<file path="config.mk">
export PLATFORM = asap7
export DESIGN_NAME = async_fifo_rd_stream
export DESIGN_NICKNAME = d
export VERILOG_FILES = /design/src/rtl/async_fifo_pkg.sv /design/src/rtl/rd_stream_skid.sv /design/src/rtl/async_fifo_rd_stream.sv
export SDC_FILE = /design/constraint.sdc
export NUM_CORES = 1
export LEC_CHECK = 0
export BUFFER_PORTS_ARGS = -buffer_cell BUFx2_ASAP7_75t_R
export CAP_MARGIN = 5
export CORE_AREA = 0.5 0.5 7.2 8.1
export CORNER = TC
export CTS_BUF_LIST = BUFx2_ASAP7_75t_R BUFx4_ASAP7_75t_R BUFx8_ASAP7_75t_R
export DETAILED_ROUTE_END_ITERATION = 16
export DIE_AREA = 0 0 7.7 8.6
export PLACE_DENSITY = 0.59
export SYNTH_ARGS = -nofsm -noshare
export SYNTH_HDL_FRONTEND = slang
export SYNTH_SLANG_ARGS = --single-unit
</file>
<file path="constraint.sdc">
# times in ps, capacitances in fF
create_clock -name rclk -period 330 [get_ports rclk]
set_input_delay 33 -clock rclk [delete_from_list [all_inputs] [get_ports rclk]]
set_output_delay 33 -clock rclk [all_outputs]
set_load 2 [all_outputs]
</file>
<file path="src/rtl/async_fifo_pkg.sv">
// Shared types for the async FIFO read-side stream adapter.
// Holds the drain FSM encoding and the statistics counter width.
package async_fifo_pkg;

  typedef enum logic [1:0] {
    IDLE,
    RUN,
    DRAIN
  } rd_state_e;

  localparam int STAT_W = 16;

  function automatic logic [STAT_W-1:0] sat_inc(
    input logic [STAT_W-1:0] v
  );
    return (&v) ? v : v + 1'b1;
  endfunction

endpackage

</file>
<file path="src/rtl/rd_stream_skid.sv">
// Two-entry in-order prefetch buffer for the read stream.
// 1-bit read/write pointers plus an occupancy counter.
module rd_stream_skid
  import async_fifo_pkg::*;
#(
  parameter int DW = 8
) (
  input  logic          i_clk,
  input  logic          i_rst,
  input  logic          i_push,
  input  logic [DW-1:0] i_din,
  input  logic          i_pop,
  output logic [1:0]    o_occ,
  output logic [DW-1:0] o_head
);

  logic [DW-1:0] r_mem [2];
  logic          r_wptr;
  logic          r_rptr;
  logic [1:0]    r_occ;
  logic          w_pop;
  logic          w_push;

  // A push into a full buffer is only accepted alongside a pop.
  assign w_pop  = i_pop && (r_occ != 2'd0);
  assign w_push = i_push && ((r_occ != 2'd2) || w_pop);

  always_ff @(posedge i_clk or posedge i_rst) begin
    if (i_rst) begin
      for (int i = 0; i < 2; i++) r_mem[i] <= '0;
      r_wptr <= 1'b0;
      r_rptr <= 1'b0;
      r_occ  <= 2'd0;
    end else begin
      if (w_push) begin
        r_mem[r_wptr] <= i_din;
        r_wptr        <= ~r_wptr;
      end
      if (w_pop) r_rptr <= ~r_rptr;
      r_occ <= r_occ + {1'b0, w_push} - {1'b0, w_pop};
    end
  end

  assign o_occ  = r_occ;
  assign o_head = r_mem[r_rptr];

endmodule

</file>
<file path="src/rtl/async_fifo_rd_stream.sv">
// Read-domain FIFO consumer: credit-based prefetch into a valid/ready stream.
// Optional pop/stall statistics when RD_STREAM_STATS_EN is defined.
module async_fifo_rd_stream
  import async_fifo_pkg::*;
#(
  parameter int DATA_WIDTH = 8,
  parameter int RD_LATENCY = 0,
  parameter int BUF_DEPTH  = 2
) (
  input  logic                  rclk,
  input  logic                  rrst,
  input  logic                  en,
  input  logic                  rempty,
  input  logic [DATA_WIDTH-1:0] rdata,
  output logic                  rinc,
  output logic [DATA_WIDTH-1:0] m_data,
  output logic                  m_valid,
  input  logic                  m_ready,
  output logic                  busy
`ifdef RD_STREAM_STATS_EN
  ,
  output logic [STAT_W-1:0]     pop_cnt,
  output logic [STAT_W-1:0]     stall_cnt
`endif
);

  if (BUF_DEPTH != 2) begin : g_bad_depth
    $error("async_fifo_rd_stream: BUF_DEPTH must be 2");
  end
  if (RD_LATENCY != 0 && RD_LATENCY != 1) begin : g_bad_lat
    $error("async_fifo_rd_stream: RD_LATENCY must be 0 or 1");
  end

  localparam logic [2:0] LP_DEPTH = 3'(BUF_DEPTH);

  rd_state_e r_state;
  rd_state_e w_state_nxt;
  logic      w_run;

  logic [1:0]            w_occ;
  logic [1:0]            w_occ_after;
  logic [2:0]            w_used;
  logic [DATA_WIDTH-1:0] w_head;
  logic                  w_pop;
  logic                  w_push;
  logic                  w_inflight;

  assign m_valid     = (w_occ != 2'd0);
  assign m_data      = w_head;
  assign w_pop       = m_valid && m_ready;
  assign w_occ_after = w_occ - {1'b0, w_pop};
  assign w_used      = {1'b0, w_occ_after} + {2'b0, w_inflight};

  // Credit counts entries left after this cycle's pop plus the word in flight.
  assign rinc = w_run && !rempty && (w_used < LP_DEPTH);

  if (RD_LATENCY == 0) begin : g_lat0
    assign w_push     = rinc;
    assign w_inflight = 1'b0;
  end else begin : g_lat1
    logic r_inflight;
    always_ff @(posedge rclk or posedge rrst) begin
      if (rrst) r_inflight <= 1'b0;
      else      r_inflight <= rinc;
    end
    assign w_push     = r_inflight;
    assign w_inflight = r_inflight;
  end

  rd_stream_skid #(
    .DW (DATA_WIDTH)
  ) u_skid (
    .i_clk  (rclk),
    .i_rst  (rrst),
    .i_push (w_push),
    .i_din  (rdata),
    .i_pop  (w_pop),
    .o_occ  (w_occ),
    .o_head (w_head)
  );

  always_ff @(posedge rclk or posedge rrst) begin
    if (rrst) r_state <= IDLE;
    else      r_state <= w_state_nxt;
  end

  always_comb begin
    w_state_nxt = r_state;
    unique case (r_state)
      IDLE:  if (en) w_state_nxt = RUN;
      RUN:   if (!en) w_state_nxt = DRAIN;
      DRAIN: begin
        if (en)
          w_state_nxt = RUN;
        else if (w_occ_after == 2'd0 && !w_inflight)
          w_state_nxt = IDLE;
      end
      default: w_state_nxt = IDLE;
    endcase
  end

  always_comb begin
    w_run = 1'b0;
    busy  = 1'b0;
    unique case (1'b1)
      (r_state == RUN):   begin w_run = 1'b1; busy = 1'b1; end
      (r_state == DRAIN): busy = 1'b1;
      default: ;
    endcase
  end

`ifdef RD_STREAM_STATS_EN
  logic [STAT_W-1:0] r_pop_cnt;
  logic [STAT_W-1:0] r_stall_cnt;

  always_ff @(posedge rclk or posedge rrst) begin
    if (rrst) begin
      r_pop_cnt   <= '0;
      r_stall_cnt <= '0;
    end else begin
      if (rinc)
        r_pop_cnt <= sat_inc(r_pop_cnt);
      if (m_valid && !m_ready)
        r_stall_cnt <= sat_inc(r_stall_cnt);
    end
  end

  assign pop_cnt   = r_pop_cnt;
  assign stall_cnt = r_stall_cnt;
`endif

endmodule

</file>
==> results of run 1 <==
-- power by group --
part / internal [mW] / leakage [nW] / switching (mW)
sequential: 0.124 / 4.05 / 0.0368
combinational: 0.0921 / 8.13 / 0.0610
clock: 0.0196 / 0.443 / 0.0230
total: 0.236 / 12.6 / 0.121
-- worst max-delay path: stages (launching register included) --
cell and delay (ps):
DFFASRHQNx1 123, NAND2x1 36, OA21x2 26, BUFx2 21
-- cells by family after synthesis --
logic type	after synthesis
AOI/OAI and AO/OA	29
xor gates and xnor gates	4
buffers and inverters	20
DFF	22
other	1
and+or+nand+nor	35
-- Yosys cell counts --
master	n	share of area
TIEHIx1	1	0.0026
XNOR2x2	3	0.029
NAND2x1	26	0.14
NOR2x1	3	0.016
AOI21x1	2	0.014
DFFASRHQNx1	22	0.50
AND2x2	2	0.010
OA21x2	25	0.15
AO21x1	1	0.0052
XOR2x2	1	0.0096
OA22x2	1	0.0087
BUFx6f	2	0.017
OR3x1	2	0.010
BUFx2	2	0.0087
BUFx12f	2	0.031
INVx1	14	0.037
OR5x1	2	0.014
-- flip-flops by register name (all words and copies together), names as in the netlist --
| register | flops |
|---|---|
| u_skid.o_occ | 2 |
| u_skid.r_wptr | 1 |
| u_skid.r_mem | 16 |
| r_state | 2 |
| u_skid.r_rptr | 1 |
-- worst min path at each step --
stage,from,to,slack (ps),depth (start not counted)
global placement,en,r_state[1],46,2
detailed placement,en,r_state[1],47,2
floorplan,en,r_state[1],28,1
finish,en,r_state[1],5,3
global route,rdata[5],u_skid.r_mem[5],0.4,2
CTS,rdata[1],u_skid.r_mem[9],2,2
-- metrics by stage --
step,power [mW],hold slack [ps],utilization,setup WS (ps)
2_1_floorplan,0.290,27.6,-,95.4
3_3_place_gp,0.314,45.9,0.398,59.7
3_5_place_dp,0.317,46.9,0.398,54.4
4_1_cts,0.358,1.64,0.408,38.4
5_1_grt,0.369,0.366,0.415,29.6
6_report,0.357,4.54,0.415,39.8
-- layout by cell type (no fill, tap or decap) --
cell         netlist  final
OA22x2             1      1
OR5x1              2      2
DFFASRHQNx1       22     22
NAND2x1           26     26
XNOR2x2            3      3
AOI21x1            2      2
AO21x1             1      1
NOR2x1             3      3
OR3x1              2      2
INVx1             14     14
XOR2x2             1      1
BUFx2              2     32
OA21x2            25     25
BUFx8              0      1
AND2x2             2      2
TIEHIx1            1     22
-- routing by layer --
layer / track usage / routed length, um
M7: 0 / 0
M2: 0.115 / 106
M3: 0.0992 / 127
M5: 0.0201 / 7
M6: 0 / 0
M4: 0.0167 / 18
-- area by class of cell --
class                   instances  area (sq um)
fillers                       285          29.4
flip-flops and latches         22          8.34
multi-input cells              68          6.78
repair buffers                 29          2.11
well taps                      56          1.63
tie cells                      22         0.962
inverters                      14         0.612
clock buffers                   4         0.394
==> metrics.txt, run 1 <==
DRT antenna net count=0; Yosys Warn Count=1; clock sink count=22; Worst EP arrival=257 ps; cts-stage hold buffer count=1; Adder-Cell Fraction of Synth Area=0; CP Capture Type=primary output; global-route wire length before repair=435 um; synthesized instance count=between 100 and 150; die area=66.2 sq um; RSZ-0062 raised after global routing=false; Initial Utilization=0.333; placed cell areas=20.0 sq um; Final Critical Period=between 200 and 300 ps; status=finished, final reports clean; largest family of logic cells by synthesized area=simple AND/OR/NAND/NOR gates; WL final=259 um; Net count, final=roughly 170; global placer's final weighted congestion=0.479; R2R Path End=u_skid.r_mem[10]; Final Hold Viols=0; CTS tree=built; Reg-to-Reg Start=u_skid.o_occ[0]; Reg2Reg Depth=4; IO Pins=24; largest net degree at the start of global routing=23; post-synthesis sequential area ratio=0.498; clock-pin slew on the worst setup and hold paths=37 ps; Mean Syn Cell Area=0.151 sq um; simple-gate area share of the yosys netlist=0.186; clk_skew=4.84 ps; worst-margin pin slew=between 150 and 200 ps; post-synthesis compound-gate area fraction=0.180; WS Path Type=flop to primary output; cts bufs inserted=3; Worst-Skew Late Latency=47 ps; Peak VDD IR=2430 uV; Critical Path Start=u_skid.r_rptr; PwrDens=17100 mW/mm^2; max-slew violations=0; Crit Path Max Fanout=17; reg2reg setup slack=47 ps; maximum clock frequency=between 3000 and 4000 MHz; Layout area overhead=24.5%; Iter 0 DRT Violations=29; die width=7.70 um; DP HPWL=190 um; post-CTS repair timing setup buffer count=0; synth unique cells=17; via count=between 1000 and 1500; final setup TNS=0 ps; DRT Pass-1 Iters=2; CORE AREA=50.2 sq um; vias in the first global route=1053; Max Root-Sink Buffers=2; drt via density=5.00; XOR/XNOR share of the synthesized area=0.0383; Max Cap Viol=0; IO Port Bufs=23; Post-CTS Resized=0; Clock Tree Root=BUFx2; Overflow after GRT=0; Required @ worst endpoint=297 ps; post-placement cell count=205; layout cell share with drive strength beyond 1=0.409; Setup-failing EPs final=0; Leak=12.6 nW; CP Launch Type=flop; Syn Std Cell Area=16.7 sq um; last element of the critical path=m_data[2]; hold crit path type=primary input to flop; GRT Util Overall=0.0513; Antenna Cells=0; Synth Register Bits=22; H-tree Lvls=1; DR DRC count=0; Period Utilization, post-route=0.879; die span in y=8.60 um; WL/cell=1.20 um; Rel. slew slack=0.404; post-route insts no fill=215; Rows=28; post-layout instance area=20.8 sq um
(Power assumes the default switching activity.)
==> run 2, diff against run 1 <==
--- a/config.mk
+++ b/config.mk
@@ -9,7 +9,7 @@
 export CAP_MARGIN = 5
 export CORE_AREA = 0.5 0.5 7.2 8.1
 export CORNER = TC
-export CTS_BUF_LIST = BUFx2_ASAP7_75t_R BUFx4_ASAP7_75t_R BUFx8_ASAP7_75t_R
+export CTS_BUF_LIST = BUFx16f_ASAP7_75t_R
 export DETAILED_ROUTE_END_ITERATION = 16
 export DIE_AREA = 0 0 7.7 8.6
 export PLACE_DENSITY = 0.59
==> run 2 against run 1 <==
Net effect:
- highest routed layer unchanged
- non-clock buffer count shrank 6
- combinational power is essentially flat
- largest cell class unchanged
- cell count shrank 2.8%
- final area grew 0.91%
- count of clock-buffer cells in the layout shrank 1
- sequential power is essentially flat
- clock power grew 120%
- routed wire length shrank 1.2%
- largest power group unchanged
- die area is the same
- critical path depth grew 1
- critical endpoint is now u_skid.r_mem[10]
==> metrics.txt, run 2 (synthesis gave the netlist of run 1 again) <==
max-slew violations=0 (unchanged); Post-CTS Resized=0 (unchanged); CORE AREA=50.2 sq um (unchanged); vias in the first global route=1050 (was 1053); DP HPWL=190 um (unchanged); Final Hold Viols=0 (unchanged); clock network power share=0.228 (was 0.119); Max Root-Sink Buffers=2 (unchanged); post-route insts no fill=209 (was 215); GRT Util Overall=0.0509 (was 0.0513); reg2reg setup slack=54 ps (was 47 ps); Max Cap Viol=0 (unchanged); status=finished, final reports clean (unchanged); wire length on M4=17 um (was 18 um); clk_skew=1.59 ps (was 4.84 ps); clock sink count=22 (unchanged); Final Critical Period=276 ps (was 290 ps); IO Port Bufs=23 (unchanged); CP Capture Type=flop (was primary output); Sw Share=0.311 (was 0.339); Setup-failing EPs final=0 (unchanged); clock-pin slew on the worst setup and hold paths=11 ps (was 37 ps); P_int=0.281 mW (was 0.236 mW); die area=66.2 sq um (unchanged); hold crit path type=primary input to flop (unchanged); cts bufs inserted=3 (unchanged); most flop-heavy register=u_skid.r_mem (unchanged); final core occ=0.419 (was 0.415); final setup TNS=0 ps (unchanged); DR DRC count=0 (unchanged); routed wl M3=124 um (was 127 um); CP Launch Type=flop (unchanged); Slowest Stage Delay on Critical Path=105 ps (was 123 ps); drt via density=5.02 (was 5.00); Overflow after GRT=0 (unchanged); IO Pins=24 (unchanged); Gate power share=0.373 (was 0.430); Period Utilization, post-route=0.837 (was 0.879); DRT antenna net count=0 (unchanged); RSZ-0062 raised after global routing=false (unchanged); Power, Total=0.407 mW (was 0.357 mW); largest net degree at the start of global routing=23 (unchanged); slowest cell on the critical path=OR5x1 (was DFFASRHQNx1); Antenna Cells=0 (unchanged); Layout area overhead=25.6% (was 24.5%); Crit path max-delay family=simple AND/OR/NAND/NOR gates (was flip-flops); global-route wire length before repair=433 um (was 435 um); part of the power in registers=0.399 (was 0.451); Iter 0 DRT Violations=26 (was 29); most common cell after layout, fill and taps aside=NAND2x1 (was BUFx2); Required @ worst endpoint=348 ps (was 297 ps); M2 WL=106 um (unchanged); Leak=13.4 nW (was 12.6 nW); post-CTS repair timing setup buffer count=0 (unchanged); Initial Utilization=0.333 (unchanged); Clock Tree Root=BUFx16f (was BUFx2); via count=1050 (was 1074); CP Cell Sequence=AOI21x1, OR5x1, NAND2x1, OA21x2 (was NAND2x1, OA21x2, BUFx2); worst-margin pin slew=189 ps (was 191 ps); Peak VDD IR=4450 uV (was 2430 uV); CTS tree=built (unchanged); Worst EP arrival=294 ps (was 257 ps); Rows=28 (unchanged); Rel. slew slack=0.408 (was 0.404); layout cell share with drive strength beyond 1=0.386 (was 0.409); WL final=256 um (was 259 um); PwrDens=19400 mW/mm^2 (was 17100 mW/mm^2); WS Path Type=flop to flop (was flop to primary output); post-placement cell count=205 (unchanged); Worst-Skew Late Latency=36 ps (was 47 ps); die span in y=8.60 um (unchanged); global placer's final weighted congestion=0.479 (unchanged); max FFs per register=16 (unchanged); H-tree Lvls=1 (unchanged); most frequent cells in the layout=NAND2x1 (26), OA21x2 (25), BUFx2 (23) (was BUFx2 (32), NAND2x1 (26), OA21x2 (25)); die width=7.70 um (unchanged); P_sw=0.127 mW (was 0.121 mW); cts-stage hold buffer count=0 (was 1); Net count, final=167 (was 173); crit path buf inv count=0 (was 1); DRT Pass-1 Iters=2 (unchanged); Crit Path Max Fanout=16 (was 17); WL/cell=1.22 um (was 1.20 um); maximum clock frequency=3620 MHz (was 3450 MHz)
[run 2: changes by cell type in the layout (fill, tap and decap cells not counted), sizes merged]
cell	previous run	this run
BUF	33	26
INV	14	15
[run 2: per-layer routing]
metal,global-route usage,part of all wire
M2,0.114,0.41
M3,0.0992,0.48
M4,0.0187,0.066
M5,0.0162,0.031
M6,0,0
M7,0,0
[run 2: through the flow]
step                      instance area [sq um]  hold WS, ps  setup WS [ps]
final                                      21.0         6.95           53.8
after global routing                       21.0         7.10           45.9
after CTS                                  21.0         6.78           54.0
after detailed placement                   20.0         46.9           54.4
after global placement                     20.0         45.9           59.7
after floorplan                            17.7         27.6           95.4
[run 2: final cells by class]
| cell class | count | area [sq um] |
|---|---|---|
| Fill cell | 286 | 29.2 |
| Timing Repair Buffer | 23 | 1.68 |
| Sequential cell | 22 | 8.34 |
| Multi-Input combinational cell | 68 | 6.78 |
| Clock buffer | 3 | 0.962 |
| Tap cell | 56 | 1.63 |
| Tie cell | 22 | 0.962 |
| Clock inverter | 1 | 0.0583 |
| Inverter | 14 | 0.612 |
[run 2: final timing paths]
path | start | cells after the start | endpoint
setup / recovery | u_skid.o_occ[0] | 4 | u_skid.r_mem[10]
hold / removal | en | 2 | r_state[1]
setup reg to reg | u_skid.o_occ[0] | 4 | u_skid.r_mem[10]
hold reg to reg | u_skid.r_mem[6] | 2 | u_skid.r_mem[6]
max in group asynchronous | rrst | 2 | u_skid.r_mem[7]
min in group asynchronous | rrst | 2 | u_skid.r_mem[11]
[run 2: power by group through the flow]
stage	registers (mW)	clock network, mW	logic, mW
6_report	0.162	0.0928	0.152
5_1_grt	0.165	0.0961	0.159
2_1_floorplan	0.149	0	0.141
3_5_place_dp	0.164	0	0.153
4_1_cts	0.163	0.0941	0.153
3_3_place_gp	0.163	0	0.151
[run 2: worst register-to-register path, stage by stage, from the launching register on]
cell         delay (ps)
DFFASRHQNx1          72
AOI21x1              23
OR5x1               105
NAND2x1              33
OA21x2               26
==> run 3, diff against run 2 <==
==> constraint.sdc (replaced) <==
# times in ps, capacitances in fF
create_clock -name rclk -period 270 [get_ports rclk]
set_input_delay 27 -clock rclk [delete_from_list [all_inputs] [get_ports rclk]]
set_output_delay 27 -clock rclk [all_outputs]
set_load 2 [all_outputs]
==> run 3 against run 2 <==
Net effect:
- sequential power up 15%
- combinational power up 32%
- core utilization up 0.52 points
- clock skew about the same
- worst setup slack worse by 36 ps
- critical path depth up 1
- non-clock buffer count up 3
- register-to-register slack worse by 25 ps
- power up 23%
- critical path type is now flop to primary output
- largest cell class unchanged
==> metrics.txt, run 3 (synthesis gave the netlist of run 1 again) <==
post-route insts no fill=212 (was 209); WS Path Type=flop to primary output (was flop to flop); crit path buf inv count=3 (was 0); die width=7.70 um (unchanged); Place WS=32.6 ps (was 54.4 ps); Post-CTS Resized=0 (unchanged); clock-pin slew on the worst setup and hold paths=11 ps (about the same); post-CTS repair timing setup buffer count=0 (unchanged); Layout area overhead=27.2% (was 25.6%); Initial Utilization=0.333 (unchanged); status=finished, final reports clean (unchanged); drt via density=4.81 (was 5.02); Peak VDD IR=5720 uV (was 4450 uV); Max Root-Sink Buffers=2 (unchanged); last element of the critical path=rinc (was u_skid.r_mem[10]); worst-margin pin slew=183 ps (was 189 ps); Worst-Skew Late Latency=36 ps (about the same); Reg-to-Reg Start=u_skid.o_occ[0] (unchanged); CTS tree=built (unchanged); Reg2Reg Depth=5 (was 4); CP Cell Sequence=INVx1, NAND2x1, OR3x1, INVx1, BUFx2 (was AOI21x1, OR5x1, NAND2x1, OA21x2); GRT Util Overall=0.0509 (about the same); Max Cap Viol=0 (unchanged); Final Hold Viols=0 (unchanged); die area=66.2 sq um (unchanged); M2 WL=97 um (was 106 um); most common cell after layout, fill and taps aside=NAND2x1 (unchanged); final setup TNS=0 ps (unchanged); Leak=13.8 nW (was 13.4 nW); PwrDens=23500 mW/mm^2 (was 19400 mW/mm^2); RSZ-0062 raised after global routing=false (unchanged); Hold WS=1.10 ps (was 6.95 ps); Crit Path Max Fanout=5 (was 16); DR top layer=M5 (unchanged); largest net degree at the start of global routing=23 (unchanged); # fillers=260 (was 286); Worst EP arrival=225 ps (was 294 ps); clk_skew=1.63 ps (was 1.59 ps); max FFs per register=16 (unchanged); DRT Pass-1 Iters=2 (unchanged); most flop-heavy register=u_skid.r_mem (unchanged); CP Launch Type=flop (unchanged); Clock Tree Root=BUFx16f (unchanged); IO Port Bufs=23 (unchanged); max-slew violations=0 (unchanged); post-route setup slack=17.9 ps (was 53.8 ps); DP HPWL=189 um (was 190 um); Net count, final=170 (was 167); maximum clock frequency=a little under 4000 MHz; Crit path depth=5 (was 4); hold crit path type=primary input to flop (unchanged); Rows=28 (unchanged); Crit path max-delay family=flip-flops (was simple AND/OR/NAND/NOR gates); wire length on M4=14 um (was 17 um); Period Utilization, post-route=0.934; vias in the first global route=1027 (was 1050); R2R Path End=u_skid.r_mem[13] (was u_skid.r_mem[10]); Rel. slew slack=0.429 (was 0.408); global placer's final weighted congestion=0.482 (was 0.479); clock sink count=22 (unchanged); post-placement cell count=208 (was 205); most frequent cells in the layout=NAND2x1 (26), OA21x2 (25), BUFx2 (23) (unchanged); Iter 0 DRT Violations=11 (was 26); via count=1020 (was 1050); IO Pins=24 (unchanged); Final Critical Period=252 ps; cts-stage hold buffer count=0 (unchanged); slowest cell on the critical path=DFFASRHQNx1 (was OR5x1); Slowest Stage Delay on Critical Path=72 ps (was 105 ps); DRT antenna net count=0 (unchanged); CORE AREA=50.2 sq um (unchanged); WL/cell=1.15 um (was 1.22 um); Overflow after GRT=0 (unchanged); Critical Path Start=r_state[0] (was u_skid.o_occ[0]); reg2reg setup slack=29 ps (was 54 ps); Setup-failing EPs final=0 (unchanged); layout cell share with drive strength beyond 1=0.397 (was 0.386); routed wl M3=123 um (was 124 um); global-route wire length before repair=428 um (was 433 um); WL final=244 um (was 256 um); DR DRC count=0 (unchanged); CP Capture Type=primary output (was flop); die span in y=8.60 um (unchanged); Antenna Cells=0 (unchanged); Most common cell on crit path=INVx1; cts bufs inserted=3 (unchanged); H-tree Lvls=1 (unchanged); Required @ worst endpoint=243 ps (was 348 ps)
## run 3: cell types whose count changed in the layout (fill, tap and decap cells not counted), sizes merged
cell  previous run  this run
BUF             26        29
## run 3: stage by stage
| step | power [mW] | utilization | cell area, sq um |
|---|---|---|---|
| final | 0.501 | 0.424 | 21.3 |
| after global routing | 0.518 | 0.424 | 21.3 |
| after CTS | 0.505 | 0.424 | 21.3 |
| after detailed placement | 0.391 | 0.404 | 20.3 |
| after global placement | 0.389 | 0.404 | 20.3 |
| after floorplan | 0.354 | - | 17.7 |
## run 3: how the worst min path moves through the flow
| stage | slack, ps | end | start | cells after the start |
|---|---|---|---|---|
| 2_1_floorplan | 22 | r_state[1] | en | 1 |
| 3_3_place_gp | 40 | r_state[1] | en | 2 |
| 3_5_place_dp | 41 | r_state[1] | en | 2 |
| 4_1_cts | 1 | r_state[1] | en | 2 |
| 5_1_grt | 0.9 | r_state[1] | en | 2 |
| 6_report | 1 | r_state[1] | en | 2 |
## run 3: final cells by class
cell class                 instances  area, sq um  area share
timing repair buffer              26         1.94      0.0911
inverter                          14        0.612      0.0288
sequential                        22         8.34       0.392
tap                               56         1.63      0.0767
clock inverter                     1       0.0583     0.00274
clock buffer                       3        0.962      0.0452
tie                               22        0.962      0.0452
multi-input combinational         68         6.78       0.318
## run 3: where the power goes
part / leakage [nW] / total (mW) / internal (mW) / switching, mW
registers: 4.05 / 0.187 / 0.154 / 0.0338
clock network: 1.59 / 0.113 / 0.0779 / 0.0351
logic: 8.17 / 0.201 / 0.115 / 0.0852
total: 13.8 / 0.501 / 0.347 / 0.154
## run 3: layer usage
layer	up-vias	global-route usage
M1	417	-
M2	555	0.115
M3	35	0.0954
M4	13	0.0206
M5	0	0.0188
M6	0	0
M7	-	0
